`src/rtl/ldo_rail_sequencer.sv`:
```
// Power-up/down sequencer for the IO, Analog and Logic LDO rails with power-good supervision.
// Define LDO_SEQ_RETRY_EN to allow one automatic retry after a power-up fault.
module ldo_rail_sequencer #(
  parameter int unsigned CNT_W      = 8,
  parameter int unsigned STEP_DLY   = 20,
  parameter int unsigned PG_TIMEOUT = 50,
  parameter int unsigned OFF_DLY    = 10
) (
  input  logic       clk,
  input  logic       reset,
  input  logic       start,
  input  logic       stop,
  input  logic       clear_fault,
  input  logic       pg_io,
  input  logic       pg_ana,
  input  logic       pg_logic,
  output logic       io_en,
  output logic       ana_en,
  output logic       logic_en,
  output logic       ready,
  output logic       fault,
  output logic [1:0] fault_code
);

  typedef enum logic [3:0] {
    StOff,
    StUpIo,
    StUpAna,
    StUpLogic,
    StOn,
    StDownLogic,
    StDownAna,
    StDownIo,
    StFault
`ifdef LDO_SEQ_RETRY_EN
    , StRetry
`endif
  } state_e;

  localparam logic [1:0] CodeNone  = 2'd0;
  localparam logic [1:0] CodeIo    = 2'd1;
  localparam logic [1:0] CodeAna   = 2'd2;
  localparam logic [1:0] CodeLogic = 2'd3;

  localparam logic [CNT_W-1:0] StepLast    = CNT_W'(STEP_DLY - 1);
  localparam logic [CNT_W-1:0] TimeoutLast = CNT_W'(PG_TIMEOUT - 1);
  localparam logic [CNT_W-1:0] OffLast     = CNT_W'(OFF_DLY - 1);

  if (STEP_DLY < 1) begin : g_bad_step
    $error("STEP_DLY must be at least 1");
  end
  if (OFF_DLY < 1) begin : g_bad_off
    $error("OFF_DLY must be at least 1");
  end
  if (PG_TIMEOUT <= STEP_DLY || PG_TIMEOUT > (2 ** CNT_W) - 1) begin : g_bad_timeout
    $error("PG_TIMEOUT must exceed STEP_DLY and fit in the counter");
  end

  state_e           state_q, state_d;
  logic [CNT_W-1:0] cnt_q;
  logic [1:0]       code_d;
  logic             up_fault;
  logic [1:0]       up_code;
  logic             pg_timeout;
  logic             step_done;
  logic             off_done;

`ifdef LDO_SEQ_RETRY_EN
  logic retry_q, retry_d;
`endif

  assign pg_timeout = (cnt_q == TimeoutLast);
  assign step_done  = (cnt_q >= StepLast);
  assign off_done   = (cnt_q == OffLast);

  always_comb begin
    state_d  = state_q;
    code_d   = fault_code;
    up_fault = 1'b0;
    up_code  = CodeNone;
`ifdef LDO_SEQ_RETRY_EN
    retry_d  = retry_q;
`endif
    case (state_q)
      StOff: begin
        code_d = CodeNone;
`ifdef LDO_SEQ_RETRY_EN
        retry_d = 1'b0;
`endif
        if (start && !stop) state_d = StUpIo;
      end
      StUpIo: begin
        if (pg_timeout && !pg_io) begin
          up_fault = 1'b1;
          up_code  = CodeIo;
        end else if (stop) begin
          state_d = StDownIo;
        end else if (pg_io && step_done) begin
          state_d = StUpAna;
        end
      end
      StUpAna: begin
        // Earlier rails are checked before the rail currently ramping.
        if (!pg_io) begin
          up_fault = 1'b1;
          up_code  = CodeIo;
        end else if (pg_timeout && !pg_ana) begin
          up_fault = 1'b1;
          up_code  = CodeAna;
        end else if (stop) begin
          state_d = StDownAna;
        end else if (pg_ana && step_done) begin
          state_d = StUpLogic;
        end
      end
      StUpLogic: begin
        if (!pg_io) begin
          up_fault = 1'b1;
          up_code  = CodeIo;
        end else if (!pg_ana) begin
          up_fault = 1'b1;
          up_code  = CodeAna;
        end else if (pg_timeout && !pg_logic) begin
          up_fault = 1'b1;
          up_code  = CodeLogic;
        end else if (stop) begin
          state_d = StDownLogic;
        end else if (pg_logic && step_done) begin
          state_d = StOn;
        end
      end
      StOn: begin
        if (!pg_io || !pg_ana || !pg_logic) begin
          state_d = StFault;
          code_d  = !pg_io ? CodeIo : (!pg_ana ? CodeAna : CodeLogic);
        end else if (stop) begin
          state_d = StDownLogic;
        end
      end
      StDownLogic: if (off_done) state_d = StDownAna;
      StDownAna:   if (off_done) state_d = StDownIo;
      StDownIo:    if (off_done) state_d = StOff;
      StFault: begin
        if (clear_fault && !start) begin
          state_d = StOff;
          code_d  = CodeNone;
        end
      end
`ifdef LDO_SEQ_RETRY_EN
      StRetry: begin
        if (stop) state_d = StOff;
        else if (off_done) state_d = StUpIo;
      end
`endif
      default: state_d = StOff;
    endcase

    if (up_fault) begin
`ifdef LDO_SEQ_RETRY_EN
      if (!retry_q) begin
        state_d = StRetry;
        retry_d = 1'b1;
      end else begin
        state_d = StFault;
        code_d  = up_code;
      end
`else
      state_d = StFault;
      code_d  = up_code;
`endif
    end

`ifdef LDO_SEQ_RETRY_EN
    if (state_d == StOn) retry_d = 1'b0;
`endif
  end

  // Outputs are decoded from the next state so they change on the same edge as the state.
  always_ff @(posedge clk or posedge reset) begin
    if (reset) begin
      state_q    <= StOff;
      cnt_q      <= '0;
      io_en      <= 1'b0;
      ana_en     <= 1'b0;
      logic_en   <= 1'b0;
      ready      <= 1'b0;
      fault      <= 1'b0;
      fault_code <= CodeNone;
    end else begin
      state_q    <= state_d;
      if (state_d != state_q) cnt_q <= '0;
      else if (cnt_q != '1)   cnt_q <= cnt_q + CNT_W'(1);
      io_en      <= state_d inside {StUpIo, StUpAna, StUpLogic, StOn, StDownLogic, StDownAna};
      ana_en     <= state_d inside {StUpAna, StUpLogic, StOn, StDownLogic};
      logic_en   <= state_d inside {StUpLogic, StOn};
      ready      <= (state_d == StOn);
      fault      <= (state_d == StFault);
      fault_code <= code_d;
    end
  end

`ifdef LDO_SEQ_RETRY_EN
  always_ff @(posedge clk or posedge reset) begin
    if (reset) retry_q <= 1'b0;
    else       retry_q <= retry_d;
  end
`endif

`ifndef SYNTHESIS
  a_ana_needs_io: assert property (@(posedge clk) disable iff (reset) ana_en |-> io_en);
  a_logic_needs_ana: assert property (@(posedge clk) disable iff (reset) logic_en |-> ana_en);
  a_ready_all_on: assert property (@(posedge clk) disable iff (reset) ready |-> logic_en);
  a_fault_all_off: assert property (@(posedge clk) disable iff (reset) fault |-> !io_en);
`endif

endmodule

```
`config.mk`:
```
export PLATFORM = asap7
export DESIGN_NAME = ldo_rail_sequencer
export DESIGN_NICKNAME = d
export VERILOG_FILES = /design/src/rtl/ldo_rail_sequencer.sv
export SDC_FILE = /design/constraint.sdc
export NUM_CORES = 1
export LEC_CHECK = 0
export BUFFER_PORTS_ARGS = -buffer_cell BUFx2_ASAP7_75t_R
export CAP_MARGIN = 20
export CORE_MARGIN = 0.5
export CORE_UTILIZATION = 55
export CORNER = BC
export DETAILED_ROUTE_END_ITERATION = 8
export PLACE_DENSITY = 0.8
export SYNTH_ARGS = -nofsm -noshare
export SYNTH_HDL_FRONTEND = slang
export SYNTH_SLANG_ARGS = --single-unit
```
`constraint.sdc`:
```
# times in ps, capacitances in fF
create_clock -name clk -period 300 [get_ports clk]
set_input_delay 45 -clock clk [delete_from_list [all_inputs] [get_ports clk]]
set_output_delay 45 -clock clk [all_outputs]
set_load 1 [all_outputs]
```
Yosys cells after proc, flatten, opt, wreduce, memory -nomap -nowiden
Index checks and enable logic that the tools add are counted.
Cells by class
  reductions and logical operators: 22
  mux-type cells: 43
  $add $sub $neg: 1
  equality and inequality tests: 21
  order comparisons: 1
Operators with widths (count)
  4-bit two-way mux: 20
  4-bit case mux with 9 select lines: 1
  4-bit by 3-bit == test with 1-bit output (second input constant): 7
  2-bit two-way mux: 9
  4-bit by 2-bit == test with 1-bit output (second input constant): 4
  8-bit two-way mux: 2
  2-bit case mux with 3 select lines: 2
  8-bit by 1-bit adder with 8-bit output (second input constant): 1
  4-bit by 1-bit == test with 1-bit output (second input constant): 2
  4-bit == test (second input constant): 2
  8-bit by 4-bit == test with 1-bit output (second input constant): 1
  8-bit by 6-bit == test with 1-bit output (second input constant): 1
  8-bit by 5-bit >= comparator with 1-bit output (second input constant): 1
  1-bit logical AND: 8
  1-bit two-way mux: 8
  8-bit != test (second input constant): 1
  4-bit nonzero test: 2
  3-bit != test (second input constant): 2
  6-bit nonzero test: 1
  1-bit zero test: 5
  4-bit zero test: 1
  4-bit != test: 1
  2-bit nonzero test: 2
  1-bit case mux with 3 select lines: 1
  2 further kinds: 3
Storage, ports and cells
  flip-flop bits (word level): 19
  logic and storage cells: 96

Longest topological paths before layout
Gate-level depths: netlist of the first run.
  depth after elaboration: 11
  gate-level depth with buffers: 10

Worst setup path before layout of the first run
Ideal clock, no wire load.
  path type: flip-flop to flip-flop
  start: reg cnt_q[5]
  end: reg cnt_q[0]
  clock period less this slack: 254.1 ps
  path slack: 45.9 ps
  data arrival time: 239.3 ps
  setup time: 14.9 ps
  path buffers: 2
  cell stages (with the launch flop): 10
  path through: DFFASRHQNx1 -> BUFx6f -> OR2x2 -> OR5x1 -> BUFx6f -> OAI22x1 -> OR3x2 -> AO31x2 -> XNOR2x2 -> AND3x2
On the way
  longest elaborated chain between the ends: 11
RTL lines
  from (decl): RTL line 60  | logic [CNT_W-1:0] cnt_q;
  from (signal assigned): RTL line 192  | else if (cnt_q != '1) cnt_q <= cnt_q + CNT_W'(1);
  8-bit by 5-bit >= comparator with 1-bit output: RTL line 73  | assign step_done = (cnt_q >= StepLast);
  1-bit logical AND: RTL line 128  | end else if (pg_logic && step_done) begin
  4-bit two-way mux: RTL line 128
  4-bit two-way mux: RTL line 126  | end else if (stop) begin
  4-bit two-way mux: RTL line 123  | end else if (pg_timeout && !pg_logic) begin
  4-bit two-way mux: RTL line 120  | end else if (!pg_ana) begin
  4-bit two-way mux: RTL line 117  | if (!pg_io) begin
  4-bit case mux with 9 select lines: RTL line 84  | case (state_q)
  4-bit two-way mux: RTL line 158  | if (up_fault) begin
  4-bit != test: RTL line 191  | if (state_d != state_q) cnt_q <= '0;
  8-bit two-way mux or 2-bit nonzero test (tied branches)
Parallel ways exist; a longest one is shown, timed or not.
A chain may end at the register's enable or synchronous reset.

Worst setup path in the final report of the first run
  start: reg cnt_q[2]
  end: reg cnt_q[6]
The elaborated chain is that of the path after synthesis.

==> report_table.html, run 1 <==
<table>
<tr><th>Metric</th><th>Value</th></tr>
<tr><th colspan="2">Outcome</th></tr>
<tr><td>Run status</td><td>completed</td></tr>
<tr><th colspan="2">Place</th></tr>
<tr><td>Number of input and output port buffers inserted</td><td>14</td></tr>
<tr><td>Routability-driven placement congestion ratio</td><td>0.554</td></tr>
<tr><td>Half-perimeter wire length of the detailed placement result</td><td>353 µm</td></tr>
<tr><th colspan="2">Power and ir drop</th></tr>
<tr><td>P_leak</td><td>~14 nW</td></tr>
<tr><td>Clock Power Share</td><td>10.6%</td></tr>
<tr><td>P_int</td><td>284 µW</td></tr>
<tr><td>Sw Pwr</td><td>between 200 and 300 µW</td></tr>
<tr><td>Switching share of total power</td><td>47.3%</td></tr>
<tr><td>Power Density</td><td>about 21000 nW/µm²</td></tr>
<tr><td>Portion of total power attributed to sequential cells</td><td>~22%</td></tr>
<tr><td>Power, Total</td><td>roughly 540 µW</td></tr>
<tr><td>Worst ir drop on vdd</td><td>5.85 mV</td></tr>
<tr><td>Comb power frac</td><td>between 60% and 70%</td></tr>
<tr><th colspan="2">Clock tree</th></tr>
<tr><td>Reg clk slew, reported paths</td><td>24 ps</td></tr>
<tr><td>Sinks on Clock Net</td><td>18</td></tr>
<tr><td>Clk root buf</td><td>BUFx2</td></tr>
<tr><td>Maximum count of clock buffers along a single path</td><td>2</td></tr>
<tr><td>H-tree levels</td><td>1</td></tr>
<tr><td>Setup bufs post-CTS</td><td>0</td></tr>
<tr><td>CTS tree</td><td>done</td></tr>
<tr><td>Post-CTS Hold Buffers</td><td>0</td></tr>
<tr><td>Clk Latency, worst-skew pair</td><td>33 ps</td></tr>
<tr><td>Cts repair resizes</td><td>0</td></tr>
<tr><td>Number of buffers created by CTS</td><td>3</td></tr>
<tr><th colspan="2">Drt</th></tr>
<tr><td>Vias after detailed routing</td><td>1807</td></tr>
<tr><td>First drt pass iteration count</td><td>2</td></tr>
<tr><td>Post-DRT Antenna Nets</td><td>0</td></tr>
<tr><td>M3 wire length</td><td>240 µm</td></tr>
<tr><td>DRC viols</td><td>0</td></tr>
<tr><td>Ratio of routed vias to standard cells</td><td>around 7.0</td></tr>
<tr><td>Detailed Route WL</td><td>443 µm</td></tr>
<tr><td>M4 WL</td><td>about 47 µm</td></tr>
<tr><td>Routed WL per cell</td><td>1.71 µm</td></tr>
<tr><td>M2 Routed Length</td><td>around 140 µm</td></tr>
<tr><td>Starting DRT DRC Count</td><td>51</td></tr>
<tr><th colspan="2">Critical path</th></tr>
<tr><td>Category of the worst setup path launch point</td><td>register</td></tr>
<tr><td>Worst path required time</td><td>321 ps</td></tr>
<tr><td>Flop-to-flop setup slack</td><td>27 ps</td></tr>
<tr><td>Biggest fanout along the worst timing path</td><td>8</td></tr>
<tr><td>Crit Path Class</td><td>register to register</td></tr>
<tr><td>Type of element capturing the critical path</td><td>register</td></tr>
<tr><td>Register-to-Register Path Depth</td><td>7</td></tr>
<tr><td>Crit path DAT</td><td>294 ps</td></tr>
<tr><th colspan="2">Synthesis</th></tr>
<tr><td>Post-synthesis instance area</td><td>about 23 µm²</td></tr>
<tr><td>Total number of yosys warnings</td><td>1</td></tr>
<tr><td>Avg Cell Area, Syn</td><td>between 0.1 and 0.15 µm²</td></tr>
<tr><td>Synthesized netlist cell count</td><td>roughly 180</td></tr>
<tr><td>Yosys reg bits</td><td>18</td></tr>
<tr><td>Sequential cell area fraction in the yosys report</td><td>29.9%</td></tr>
<tr><td>Cell variety after synth</td><td>35</td></tr>
<tr><th colspan="2">Job</th></tr>
<tr><td>Max-Cap Viols</td><td>0</td></tr>
<tr><th colspan="2">Timing</th></tr>
<tr><td>Worst hold slack after final layout</td><td>34.7 ps</td></tr>
<tr><td>Final-layout setup total negative slack</td><td>0 ps</td></tr>
<tr><td>Worst max-slew margin expressed relative to the limit</td><td>between 60% and 70%</td></tr>
<tr><td>Hold Fails Final Rpt</td><td>0</td></tr>
<tr><td>Worst Max-Slew Pin Slew</td><td>~110 ps</td></tr>
<tr><td>Setup-violating endpoint count in the final report</td><td>0</td></tr>
<tr><td>Setup repair after global routing missed its margin</td><td>false</td></tr>
<tr><td>Peak clock frequency supported by timing</td><td>between 3000 and 4000 MHz</td></tr>
<tr><td>Min Tclk post-route</td><td>273 ps</td></tr>
<tr><td>Post-route clock period utilization</td><td>between 90 and 100%</td></tr>
<tr><td>Pins Over Slew Limit</td><td>0</td></tr>
<tr><td>Clock skew</td><td>just under 3 ps</td></tr>
<tr><th colspan="2">GRT</th></tr>
<tr><td>Aggregate global-route resource usage</td><td>around 10%</td></tr>
<tr><td>Largest net degree at the start of global routing</td><td>19</td></tr>
<tr><td>Most Crowded Layer GR</td><td>M2</td></tr>
<tr><td>M4 routing resource usage after global routing</td><td>between 1.5 and 2%</td></tr>
<tr><td>M3 usage</td><td>21.9%</td></tr>
<tr><td>Wire length of the first global-routing pass</td><td>730 µm</td></tr>
<tr><td>Via count of the first global-routing pass</td><td>1686</td></tr>
<tr><td>GR Overflow Total</td><td>0</td></tr>
<tr><td>M2 routing resource usage after global routing</td><td>22.3%</td></tr>
<tr><th colspan="2">Layout</th></tr>
<tr><td>Commonest non-fill, non-tap cell in the layout</td><td>INVx1</td></tr>
<tr><td>Most frequent cells in the layout</td><td>24 x INVx1, 18 x DFFASRHQNx1, 18 x TIEHIx1</td></tr>
<tr><td>Final #Nets</td><td>222</td></tr>
<tr><td>Antenna diodes</td><td>0</td></tr>
<tr><td>Post-synthesis to final-layout area growth</td><td>13.0%</td></tr>
<tr><td>Fraction of final layout cells sized beyond drive strength 1</td><td>~28%</td></tr>
<tr><th colspan="2">Worst hold path</th></tr>
<tr><td>Path category of the worst min-delay check</td><td>input pin to asynchronous set/reset pin</td></tr>
<tr><th colspan="2">Die</th></tr>
<tr><td>Initial standard-cell utilization of the core</td><td>57.6%</td></tr>
<tr><td>Die area</td><td>55.3 µm²</td></tr>
<tr><td>Die H</td><td>between 7 and 8 µm</td></tr>
<tr><td>Overall die width</td><td>7.44 µm</td></tr>
<tr><td>Core area</td><td>39.6 µm²</td></tr>
<tr><td>Row Count</td><td>23</td></tr>
<tr><td>I/O pins</td><td>15</td></tr>
</table>
[sequential cells by signal, indices dropped and copies added, names as in the netlist]
register,flops
fault_code,2
logic_en,1
ready,1
state_q,3
fault,1
ana_en,1
cnt_q,8
io_en,1
[power groups by stage]
stage / Combinational (mW) / Sequential [mW] / Clock (mW)
floorplan: 0.320 / 0.115 / 0
global placement: 0.355 / 0.121 / 0
detailed placement: 0.361 / 0.121 / 0
CTS: 0.362 / 0.119 / 0.0579
global route: 0.378 / 0.120 / 0.0606
finish: 0.363 / 0.119 / 0.0574
[final timing paths]
kind,startpoint,endpoint
max in group asynchronous,reset,cnt_q[2]$_DFFE_PP0P_
worst min-delay path,reset,fault_code[1]$_DFFE_PP0P_
min in group clk,fault_code[1]$_DFFE_PP0P_,fault_code[1]$_DFFE_PP0P_
worst min register to register,fault_code[1]$_DFFE_PP0P_,fault_code[1]$_DFFE_PP0P_
worst max-delay path,cnt_q[2]$_DFFE_PP0P_,cnt_q[6]$_DFFE_PP0P_
worst max register to register,cnt_q[2]$_DFFE_PP0P_,cnt_q[6]$_DFFE_PP0P_
[synthesized netlist by cell type]
master / instances / area, µm²
AND5x1: 2 / 0.233
AOI211x1: 3 / 0.525
NAND2x1: 11 / 0.962
OAI22x1: 4 / 0.583
AND3x1: 14 / 1.22
XNOR2x2: 3 / 0.481
DFFASRHQNx1: 18 / 6.82
NOR2x1: 10 / 0.875
OA21x2: 2 / 0.204
AND4x2: 1 / 0.117
AND2x2: 8 / 0.700
NOR3x1: 1 / 0.160
AO21x1: 11 / 0.962
BUFx2: 6 / 0.437
AND4x1: 7 / 0.714
AO221x1: 1 / 0.146
AOI221x1: 2 / 0.408
OR4x1: 5 / 0.510
OA22x2: 1 / 0.146
OA211x2: 3 / 0.350
OR5x1: 2 / 0.233
BUFx6f: 3 / 0.437
OA33x2: 1 / 0.146
AOI21x1: 5 / 0.583
INVx1: 24 / 1.05
OR3x1: 8 / 0.700
OR3x2: 1 / 0.102
BUFx3: 3 / 0.262
AND3x2: 9 / 0.919
NAND3x1: 1 / 0.160
TIEHIx1: 1 / 0.0437
OAI21x1: 6 / 0.700
OR2x6: 1 / 0.175
OR2x2: 3 / 0.262
AO31x2: 2 / 0.467
[layout make-up]
class / instances / area, µm²
clock buffer: 4 / 0.394
fill: 213 / 13.8
multi-input combinational: 128 / 13.7
timing repair buffer: 21 / 1.63
sequential: 18 / 6.82
inverter: 24 / 1.05
tie: 18 / 0.787
tap: 46 / 1.34
[through the flow]
step	std cells	utilization (%)	setup WS [ps]	area [µm²]
after floorplan	200	-	45.9	23.5
after global placement	255	64.1	37.8	25.4
after detailed placement	255	64.1	34.5	25.4
after CTS	259	65.1	30.7	25.8
after global routing	259	65.1	21.0	25.8
final	259	65.1	27.2	25.8
[critical path, cell delays in order, from the launching register on]
cell and delay [ps]:
DFFASRHQNx1 60, NAND2x1 16, OR5x1 34, OAI22x1 17
OR3x2 36, OA33x2 29, AOI221x1 33, AND3x2 31
[layer usage]
layer | share of wire (%) | vias to the layer above
M1 | - | 688
M2 | 32 | 973
M3 | 54 | 130
M4 | 11 | 16
M5 | 2.5 | 0
M6 | 0 | 0
M7 | 0 | -
[cells by family after synthesis]
| group | synth area share [%] |
|---|---|
| other | 0.192 |
| DFF | 29.9 |
| AOI/OAI and AO/OA | 22.9 |
| buffers and inverters | 9.59 |
| xor gates and xnor gates | 2.11 |
| and+or+nand+nor | 35.3 |
Note: power is estimated with default switching activity, not from simulation.
==> run 2: changes to the inputs <==
- CORE_UTILIZATION: 55 -> 40
- PLACE_DENSITY: 0.8 -> 0.65
- REMOVE_ABC_BUFFERS: not set -> 1
- clock period: 300 -> 235 ps (I/O delays scaled with it)
==> run 2 against run 1 <==
Effect of this change: the run now ends with setup timing unresolved; register-to-register slack worse by 30 ps; non-clock buffer count up 26; setup slack worse by 30 ps; via count up 1.5%; critical path depth up 1; global-route usage down 2.6 points; sequential cell count unchanged; combinational power up 48%; sequential share of layout area down 2.6 points; first-iteration DRC count up 5.9%; worst hold slack worse by 12 ps; clock power up 31%.
==> report_table.html, run 2 (synthesized netlist as in run 1, its figures left out) <==
<table>
<tr><th>Metric</th><th>Value</th></tr>
<tr><th colspan="2">Critical path</th></tr>
<tr><td>Category of the worst setup path launch point</td><td>register</td></tr>
<tr><td>Flop-to-flop setup slack</td><td>-2 ps (-30 ps)</td></tr>
<tr><td>Worst path required time</td><td>258 ps (-63 ps)</td></tr>
<tr><td>Crit path DAT</td><td>261 ps (-34 ps)</td></tr>
<tr><td>Biggest fanout along the worst timing path</td><td>8 (unchanged)</td></tr>
<tr><td>Critical register-to-register path startpoint</td><td>cnt_q[5]$_DFFE_PP0P_</td></tr>
<tr><td>R2R Path End</td><td>cnt_q[2]$_DFFE_PP0P_</td></tr>
<tr><td>Register-to-Register Path Depth</td><td>8 (+1)</td></tr>
<tr><td>Type of element capturing the critical path</td><td>register</td></tr>
<tr><td>Crit Path Class</td><td>register to register</td></tr>
<tr><th colspan="2">Die</th></tr>
<tr><td>Core area</td><td>54.7 µm² (+38%)</td></tr>
<tr><td>Die H</td><td>8.55 µm (+15%)</td></tr>
<tr><td>Die area</td><td>73.1 µm² (+32%)</td></tr>
<tr><td>Row Count</td><td>27 (+17%)</td></tr>
<tr><td>Initial standard-cell utilization of the core</td><td>41.7% (-16 points)</td></tr>
<tr><td>Overall die width</td><td>8.55 µm (+15%)</td></tr>
<tr><td>I/O pins</td><td>15 (unchanged)</td></tr>
<tr><th colspan="2">Drt</th></tr>
<tr><td>Detailed Route WL</td><td>441 µm (-0.45%)</td></tr>
<tr><td>First drt pass iteration count</td><td>3 (+1)</td></tr>
<tr><td>Routed WL per cell</td><td>1.51 µm (-12%)</td></tr>
<tr><td>Ratio of routed vias to standard cells</td><td>6.26 (-10%)</td></tr>
<tr><td>DRC viols</td><td>0 (unchanged)</td></tr>
<tr><td>Vias after detailed routing</td><td>1834 (+1.5%)</td></tr>
<tr><td>Post-DRT Antenna Nets</td><td>0 (unchanged)</td></tr>
<tr><td>Starting DRT DRC Count</td><td>54 (+5.9%)</td></tr>
<tr><th colspan="2">Timing</th></tr>
<tr><td>Setup repair after global routing missed its margin</td><td>true</td></tr>
<tr><td>Hold Fails Final Rpt</td><td>0 (unchanged)</td></tr>
<tr><td>Worst Max-Slew Pin Slew</td><td>107 ps (-3.44 ps)</td></tr>
<tr><td>Setup-violating endpoint count in the final report</td><td>8 (+8)</td></tr>
<tr><td>Peak clock frequency supported by timing</td><td>4210 MHz (+15%)</td></tr>
<tr><td>Pins Over Slew Limit</td><td>0 (unchanged)</td></tr>
<tr><td>Worst hold slack after final layout</td><td>22.3 ps (-12.5 ps)</td></tr>
<tr><td>Fin worst setup slack</td><td>-2.38 ps (-29.6 ps)</td></tr>
<tr><td>Post-route clock period utilization</td><td>101% (+10 points)</td></tr>
<tr><td>Worst max-slew margin expressed relative to the limit</td><td>66.7% (+1.1 points)</td></tr>
<tr><td>Min Tclk post-route</td><td>237 ps (-35.4 ps)</td></tr>
<tr><td>Clock skew</td><td>3.00 ps (+0.0992 ps)</td></tr>
<tr><th colspan="2">Clock tree</th></tr>
<tr><td>Clk Latency, worst-skew pair</td><td>34 ps (about the same)</td></tr>
<tr><td>CTS tree</td><td>done</td></tr>
<tr><td>Number of buffers created by CTS</td><td>3 (unchanged)</td></tr>
<tr><td>Reg clk slew, reported paths</td><td>25 ps (about the same)</td></tr>
<tr><td>Maximum count of clock buffers along a single path</td><td>2 (unchanged)</td></tr>
<tr><td>Sinks on Clock Net</td><td>18 (unchanged)</td></tr>
<tr><td>H-tree levels</td><td>1 (unchanged)</td></tr>
<tr><td>Clk root buf</td><td>BUFx2</td></tr>
<tr><th colspan="2">Worst hold path</th></tr>
<tr><td>Path category of the worst min-delay check</td><td>input pin to asynchronous set/reset pin</td></tr>
<tr><th colspan="2">Layout</th></tr>
<tr><td>Flip-flop count of the largest register after layout</td><td>8 (unchanged)</td></tr>
<tr><td>Largest Register</td><td>cnt_q</td></tr>
<tr><td>Final #Nets</td><td>248 (+12%)</td></tr>
<tr><td>Post-synthesis to final-layout area growth</td><td>25.3%</td></tr>
<tr><td>Fraction of final layout cells sized beyond drive strength 1</td><td>38.1% (+9.9 points)</td></tr>
<tr><td>Post-route core utilization</td><td>52.2% (-13 points)</td></tr>
<tr><td>Commonest non-fill, non-tap cell in the layout</td><td>BUFx3</td></tr>
<tr><td>Fill cell count</td><td>304 (+43%)</td></tr>
<tr><td>Largest regs</td><td>cnt_q x8, state_q x3, fault_code x2</td></tr>
<tr><td>Most frequent cells in the layout</td><td>31 x BUFx3, 23 x INVx1, 18 x DFFASRHQNx1, 18 x TIEHIx1, 17 x BUFx2</td></tr>
<tr><td>Antenna diodes</td><td>0 (unchanged)</td></tr>
<tr><th colspan="2">Job</th></tr>
<tr><td>Max-Cap Viols</td><td>0 (unchanged)</td></tr>
<tr><th colspan="2">Outcome</th></tr>
<tr><td>Violations in the final reports</td><td>setup timing</td></tr>
<tr><td>Run status</td><td>complete, but fails checks</td></tr>
<tr><th colspan="2">GRT</th></tr>
<tr><td>Wire length of the first global-routing pass</td><td>721 µm (-1.2%)</td></tr>
<tr><td>GR Overflow Total</td><td>0 (unchanged)</td></tr>
<tr><td>Aggregate global-route resource usage</td><td>7.55% (-2.6 points)</td></tr>
<tr><td>Via count of the first global-routing pass</td><td>1598 (-5.2%)</td></tr>
<tr><td>Largest net degree at the start of global routing</td><td>19 (unchanged)</td></tr>
<tr><th colspan="2">Power and ir drop</th></tr>
<tr><td>Power, Total</td><td>757 µW (+40%)</td></tr>
<tr><td>P_leak</td><td>17.2 nW (+25%)</td></tr>
<tr><td>Worst ir drop on vdd</td><td>6.20 mV (+6.0%)</td></tr>
<tr><td>Power Density</td><td>26500 nW/µm² (+27%)</td></tr>
<tr><th colspan="2">Place</th></tr>
<tr><td>Half-perimeter wire length of the detailed placement result</td><td>357 µm (+1.3%)</td></tr>
<tr><td>Number of input and output port buffers inserted</td><td>14 (unchanged)</td></tr>
<tr><td>Worst setup timing slack at the placement stage</td><td>-7.40 ps (-41.8 ps)</td></tr>
<tr><td>Routability-driven placement congestion ratio</td><td>0.527 (-4.8%)</td></tr>
</table>
run 2: cell count changes in the layout (fill, tap and decap cells not counted):
cell    change
AND4x1      -1
OR5x1       -1
BUFx6f      +2
BUFx3      +24
AND3x2      +1
AND3x1      -2
AND3x4      +1
OR5x2       +1
AND4x2      +1
INVx2       +1
INVx1       -1
run 2: timing repair:
item	in CTS	in global routing
hold buffers	0	0
pin swaps	11	6
resized for setup	4	1
cloned	0	0
setup buffers	0	3
endpoints found under the setup margin	9	9
run 2: layer usage:
metal / GRT usage [%] / up-vias / routed length [µm]
M1: - / 740 / -
M2: 18.0 / 998 / 173
M3: 15.4 / 87 / 230
M4: 1.48 / 9 / 32
M5: 1.44 / 0 / 4
M6: 0 / 0 / 0
M7: 0 / - / 0
run 2: area by class of cell:
cell class              instances  area [µm²]  share of cell area (%)
tie cells                      18       0.787                    2.76
multi-input cells             128        13.9                    48.7
flip-flops and latches         18        6.82                    23.9
well taps                      54        1.57                    5.51
repair buffers                 47        4.02                    14.1
clock buffers                   4       0.394                    1.38
inverters                      24        1.06                    3.72
run 2: worst max-delay path: stages (launching register included):
cell and delay [ps]:
DFFASRHQNx1 46, OR2x2 18, OR5x2 47, OR2x6 23
AO221x1 24, AO31x2 16, AOI221x1 14, BUFx6f 17
AND3x2 20
run 2: per-stage QoR:
stage | instances | setup TNS [ps] | cell area, µm²
2_1_floorplan | 188 | -282 | 22.4
3_3_place_gp | 286 | -48.4 | 27.7
3_5_place_dp | 286 | -61.5 | 27.7
4_1_cts | 290 | -21.5 | 28.2
5_1_grt | 293 | -68.7 | 28.6
6_report | 293 | -16.5 | 28.6
run 2: worst max path at each step:
stage | startpoint | end | depth (start not counted)
after floorplan | cnt_q[5]$_DFFE_PP0P_ | cnt_q[0]$_DFFE_PP0P_ | 7
after global placement | cnt_q[5]$_DFFE_PP0P_ | cnt_q[5]$_DFFE_PP0P_ | 8
after detailed placement | cnt_q[5]$_DFFE_PP0P_ | cnt_q[4]$_DFFE_PP0P_ | 8
after CTS | cnt_q[7]$_DFFE_PP0P_ | cnt_q[3]$_DFFE_PP0P_ | 8
after global routing | cnt_q[5]$_DFFE_PP0P_ | cnt_q[1]$_DFFE_PP0P_ | 8
final | cnt_q[5]$_DFFE_PP0P_ | cnt_q[2]$_DFFE_PP0P_ | 8
run 2: power breakdown:
part,total [mW],switching (mW),internal [mW]
logic,0.538,0.285,0.252
registers,0.145,0.0141,0.130
clock network,0.0752,0.0387,0.0365
total,0.757,0.338,0.419
==> run 3: changes to the inputs <==
- ABC_AREA: not set -> 1
==> run 3 against run 2 <==
Effect of this change: clock power rose by 2.8%; clock-buffer cell count did not move; sequential share of layout area fell by 2.3 points; largest power group unchanged; final cell count rose by 12%; combinational power rose by 1%; the flow still finishes with violations (setup timing); register-to-register slack barely moved; critical path type unchanged.
==> report_table.html, run 3 <==
<table>
<tr><th>Metric</th><th>Value</th></tr>
<tr><th colspan="2">Outcome</th></tr>
<tr><td>Run status</td><td>complete, but fails checks</td></tr>
<tr><td>Violations in the final reports</td><td>setup timing</td></tr>
<tr><th colspan="2">Critical path</th></tr>
<tr><td>Category of the worst setup path launch point</td><td>register</td></tr>
<tr><td>Crit Path Class</td><td>register to register</td></tr>
<tr><td>Flop-to-flop setup slack</td><td>-4 ps (about the same)</td></tr>
<tr><td>Register-to-Register Path Depth</td><td>9 (+1)</td></tr>
<tr><td>Biggest fanout along the worst timing path</td><td>8 (unchanged)</td></tr>
<tr><td>Critical register-to-register path startpoint</td><td>fault$_DFF_PP0_</td></tr>
<tr><td>Worst setup path startpoint</td><td>fault$_DFF_PP0_</td></tr>
<tr><td>Crit path capture</td><td>cnt_q[3]$_DFFE_PP0P_</td></tr>
<tr><td>R2R Path End</td><td>cnt_q[3]$_DFFE_PP0P_</td></tr>
<tr><td>Crit path DAT</td><td>260 ps (about the same)</td></tr>
<tr><td>Worst path required time</td><td>257 ps (-2 ps)</td></tr>
<tr><td>Type of element capturing the critical path</td><td>register</td></tr>
<tr><th colspan="2">Layout</th></tr>
<tr><td>Largest Register</td><td>cnt_q</td></tr>
<tr><td>Commonest non-fill, non-tap cell in the layout</td><td>BUFx3</td></tr>
<tr><td>Fraction of final layout cells sized beyond drive strength 1</td><td>37.6% (-0.44 points)</td></tr>
<tr><td>Final #Nets</td><td>280 (+13%)</td></tr>
<tr><td>Fill cell count</td><td>345 (+13%)</td></tr>
<tr><td>FF/Latch Area</td><td>6.82 µm² (unchanged)</td></tr>
<tr><td>Flip-flop count of the largest register after layout</td><td>8 (unchanged)</td></tr>
<tr><td>Area occupied by multi-input gates</td><td>15.4 µm² (+10%)</td></tr>
<tr><td>Most frequent cells in the layout</td><td>37 x BUFx3, 34 x INVx1, 22 x NAND2x1</td></tr>
<tr><td>Antenna diodes</td><td>0 (unchanged)</td></tr>
<tr><td>Post-synthesis to final-layout area growth</td><td>30.5%</td></tr>
<tr><td>Largest regs</td><td>cnt_q x8, state_q x3, fault_code x2</td></tr>
<tr><td>Post-route core utilization</td><td>54.2% (+2.0 points)</td></tr>
<tr><th colspan="2">Timing</th></tr>
<tr><td>Worst max-slew margin expressed relative to the limit</td><td>64.0% (-2.7 points)</td></tr>
<tr><td>Worst hold slack after final layout</td><td>21.5 ps (-0.795 ps)</td></tr>
<tr><td>Pins Over Slew Limit</td><td>0 (unchanged)</td></tr>
<tr><td>Setup-violating endpoint count in the final report</td><td>8 (unchanged)</td></tr>
<tr><td>Setup repair after global routing missed its margin</td><td>true</td></tr>
<tr><td>Peak clock frequency supported by timing</td><td>4190 MHz (-0.49%)</td></tr>
<tr><td>Min Tclk post-route</td><td>239 ps (+1.17 ps)</td></tr>
<tr><td>Worst Max-Slew Pin Slew</td><td>115 ps (+8.54 ps)</td></tr>
<tr><td>Clock skew</td><td>3.26 ps (+0.266 ps)</td></tr>
<tr><td>Post-route clock period utilization</td><td>102% (+0.50 points)</td></tr>
<tr><td>Hold Fails Final Rpt</td><td>0 (unchanged)</td></tr>
<tr><td>Fin worst setup slack</td><td>-3.55 ps (-1.17 ps)</td></tr>
<tr><th colspan="2">Synthesis</th></tr>
<tr><td>Most common cell in the synthesized netlist</td><td>INVx1</td></tr>
<tr><td>Post-synthesis xor/xnor area fraction</td><td>3.97% (+1.9 points)</td></tr>
<tr><td>Cell variety after synth</td><td>30 (-14%)</td></tr>
<tr><td>Post-synthesis instance area</td><td>24.3 µm² (+6.4%)</td></tr>
<tr><td>Synthesized netlist cell count</td><td>199 (+8.7%)</td></tr>
<tr><td>Top cells by instance count after synthesis</td><td>34 x INVx1, 24 x NAND2x1, 23 x NOR2x1, 18 x DFFASRHQNx1, 15 x OAI21x1</td></tr>
<tr><td>Combinational family with the most area after synthesis</td><td>simple AND/OR/NAND/NOR gates</td></tr>
<tr><td>Share of Yosys cell area claimed by the top area cell type</td><td>28.1% (-1.8 points)</td></tr>
<tr><td>Library cell occupying the most area in the post-synthesis netlist</td><td>DFFASRHQNx1</td></tr>
<tr><td>Proportion of register bits with asynchronous set or reset after synthesis</td><td>100% (unchanged)</td></tr>
<tr><td>Yosys reg bits</td><td>18 (unchanged)</td></tr>
<tr><td>Main area contributors after synthesis</td><td>DFFASRHQNx1 28%, NAND2x1 8.7%, NOR2x1 8.3%</td></tr>
<tr><td>Adder-Cell Fraction of Synth Area</td><td>0% (unchanged)</td></tr>
<tr><td>Total number of yosys warnings</td><td>1 (unchanged)</td></tr>
<tr><td>Synthesized-area fraction occupied by ao, oa, aoi and oai cells</td><td>20.0% (-2.9 points)</td></tr>
<tr><td>Avg Cell Area, Syn</td><td>0.122 µm² (-2.2%)</td></tr>
<tr><td>Simple-gate share of the synthesized area</td><td>38.2% (+2.9 points)</td></tr>
<tr><td>Top_reg_cell synth</td><td>DFFASRHQNx1</td></tr>
<tr><td>Sequential cell area fraction in the yosys report</td><td>28.1% (-1.8 points)</td></tr>
<tr><th colspan="2">Power and ir drop</th></tr>
<tr><td>Worst ir drop on vdd</td><td>5.79 mV (-6.5%)</td></tr>
<tr><td>Sw Pwr</td><td>378 µW (+12%)</td></tr>
<tr><td>Power Density</td><td>24400 nW/µm² (-7.8%)</td></tr>
<tr><td>Comb power frac</td><td>70.6% (-0.4 points)</td></tr>
<tr><td>P_leak</td><td>19.8 nW (+15%)</td></tr>
<tr><td>Portion of total power attributed to sequential cells</td><td>19.4% (+0.3 points)</td></tr>
<tr><td>P_int</td><td>396 µW (-5.7%)</td></tr>
<tr><td>Switching share of total power</td><td>48.9% (+4.2 points)</td></tr>
<tr><td>Clock Power Share</td><td>10.0% (about the same)</td></tr>
<tr><th colspan="2">Clock tree</th></tr>
<tr><td>Clk root buf</td><td>BUFx2</td></tr>
<tr><td>Maximum count of clock buffers along a single path</td><td>2 (unchanged)</td></tr>
<tr><td>H-tree levels</td><td>1 (unchanged)</td></tr>
<tr><td>Clk Latency, worst-skew pair</td><td>35 ps (about the same)</td></tr>
<tr><td>CTS tree</td><td>done</td></tr>
<tr><td>Post-CTS Hold Buffers</td><td>0 (unchanged)</td></tr>
<tr><td>Reg clk slew, reported paths</td><td>27 ps (about the same)</td></tr>
<tr><td>Sinks on Clock Net</td><td>18 (unchanged)</td></tr>
<tr><td>Number of buffers created by CTS</td><td>3 (unchanged)</td></tr>
<tr><th colspan="2">Job</th></tr>
<tr><td>Max-Cap Viols</td><td>0 (unchanged)</td></tr>
<tr><th colspan="2">GRT</th></tr>
<tr><td>Aggregate global-route resource usage</td><td>8.00% (+0.46 points)</td></tr>
<tr><td>Wire length of the first global-routing pass</td><td>776 µm (+7.6%)</td></tr>
<tr><td>Via count of the first global-routing pass</td><td>1814 (+14%)</td></tr>
<tr><td>GR Overflow Total</td><td>0 (unchanged)</td></tr>
<tr><td>Largest net degree at the start of global routing</td><td>19 (unchanged)</td></tr>
<tr><th colspan="2">Die</th></tr>
<tr><td>Core area</td><td>58.4 µm² (+6.7%)</td></tr>
<tr><td>I/O pins</td><td>15 (unchanged)</td></tr>
<tr><td>Die area</td><td>77.2 µm² (+5.6%)</td></tr>
<tr><td>Initial standard-cell utilization of the core</td><td>41.6% (-0.11 points)</td></tr>
<tr><td>Row Count</td><td>28 (+3.7%)</td></tr>
<tr><td>Die H</td><td>8.79 µm (+2.8%)</td></tr>
<tr><td>Overall die width</td><td>8.79 µm (+2.8%)</td></tr>
<tr><th colspan="2">Drt</th></tr>
<tr><td>Post-DRT Antenna Nets</td><td>0 (unchanged)</td></tr>
<tr><td>Starting DRT DRC Count</td><td>24 (-56%)</td></tr>
<tr><td>Vias after detailed routing</td><td>1787 (-2.6%)</td></tr>
<tr><td>Detailed Route WL</td><td>446 µm (+1.1%)</td></tr>
<tr><td>Ratio of routed vias to standard cells</td><td>5.46 (-13%)</td></tr>
<tr><td>Routed WL per cell</td><td>1.36 µm (-9.4%)</td></tr>
<tr><td>DRC viols</td><td>0 (unchanged)</td></tr>
<tr><td>First drt pass iteration count</td><td>3 (unchanged)</td></tr>
<tr><th colspan="2">Worst hold path</th></tr>
<tr><td>Path category of the worst min-delay check</td><td>input pin to asynchronous set/reset pin</td></tr>
<tr><th colspan="2">Place</th></tr>
<tr><td>Routability-driven placement congestion ratio</td><td>0.535 (+1.4%)</td></tr>
<tr><td>Number of input and output port buffers inserted</td><td>14 (unchanged)</td></tr>
<tr><td>Half-perimeter wire length of the detailed placement result</td><td>370 µm (+3.6%)</td></tr>
</table>
## run 3: cell count changes after synthesis, sizes merged, moves of 6 or more
cell   before  now
XOR2        0    6
INV        24   41
OR3         9    1
AND3       23    4
NAND2      11   29
AND4        8    0
NOR3        1   10
OAI21       6   15
BUF        12    3
NOR2       10   26
## run 3: kinds of logic (layout without fill, tap and decap cells)
kind of cell	after synthesis	count (layout)
simple gates	85	85
compound gates	45	45
buf+inv	44	99
flops	18	18
xor+xnor	6	6
other cells	1	18
## run 3: layout make-up
cell class                 instances  area share (%)
tap                               56            5.16
sequential                        18            21.6
multi-input combinational        136            48.5
clock buffer                       4            1.24
inverter                          41            6.17
timing repair buffer              54            14.8
tie                               18            2.49
## run 3: worst min path at each step
stage	startpoint	endpoint	depth (start not counted)
global route	reset	cnt_q[5]$_DFFE_PP0P_	2
detailed placement	fault_code[1]$_DFFE_PP0P_	fault_code[1]$_DFFE_PP0P_	2
finish	reset	cnt_q[5]$_DFFE_PP0P_	2
global placement	fault_code[1]$_DFFE_PP0P_	fault_code[1]$_DFFE_PP0P_	2
CTS	reset	cnt_q[5]$_DFFE_PP0P_	2
floorplan	reset	ana_en$_DFF_PP0_	1
## run 3: critical path: stages, from the launching register on
cell,delay [ps]
DFFASRHQNx1,64
NAND2x2,24
NOR2x1,21
INVx1,15
OAI21x1,11
NOR2x2,14
OAI21x1,12
XOR2x2,29
NAND3x2,19
NOR3x1,12
## run 3: power groups by stage
stage                     combinational, mW  sequential (mW)  clock [mW]
after floorplan                       0.387            0.156           0
after global placement                0.522            0.154           0
after detailed placement              0.524            0.154           0
after CTS                             0.548            0.150      0.0773
after global routing                  0.570            0.152      0.0805
final                                 0.546            0.150      0.0773
## run 3: per-stage QoR
stage	TNS, ps	area, µm²	setup slack (ps)	power [mW]	std cells
2_1_floorplan	-69.1	24.6	-8.64	0.544	213
3_3_place_gp	-52.3	30.4	-6.32	0.677	316
3_5_place_dp	-37.1	30.4	-4.95	0.678	316
4_1_cts	-17.7	31.7	-3.04	0.775	327
5_1_grt	-97.3	31.7	-10.5	0.802	327
6_report	-19.1	31.7	-3.55	0.773	327
## run 3: per-layer routing
layer / GRT usage, % / vias up / share of wire (%) / routed length (µm)
M4: 2.20 / 9 / 6.1 / 27
M6: 0 / 0 / 0 / 0
M2: 17.0 / 977 / 39 / 173
M5: 1.24 / 0 / 0.67 / 3
M7: 0 / - / 0 / 0
M3: 17.9 / 53 / 54 / 241
M1: - / 748 / - / -
## run 3: what timing repair did
action                                  4_1_cts  5_1_grt
resized for setup                             5        0
pin swaps                                     7        4
setup buffers                                 7        0
endpoints found under the setup margin       11       11
gates cloned                                  0        0
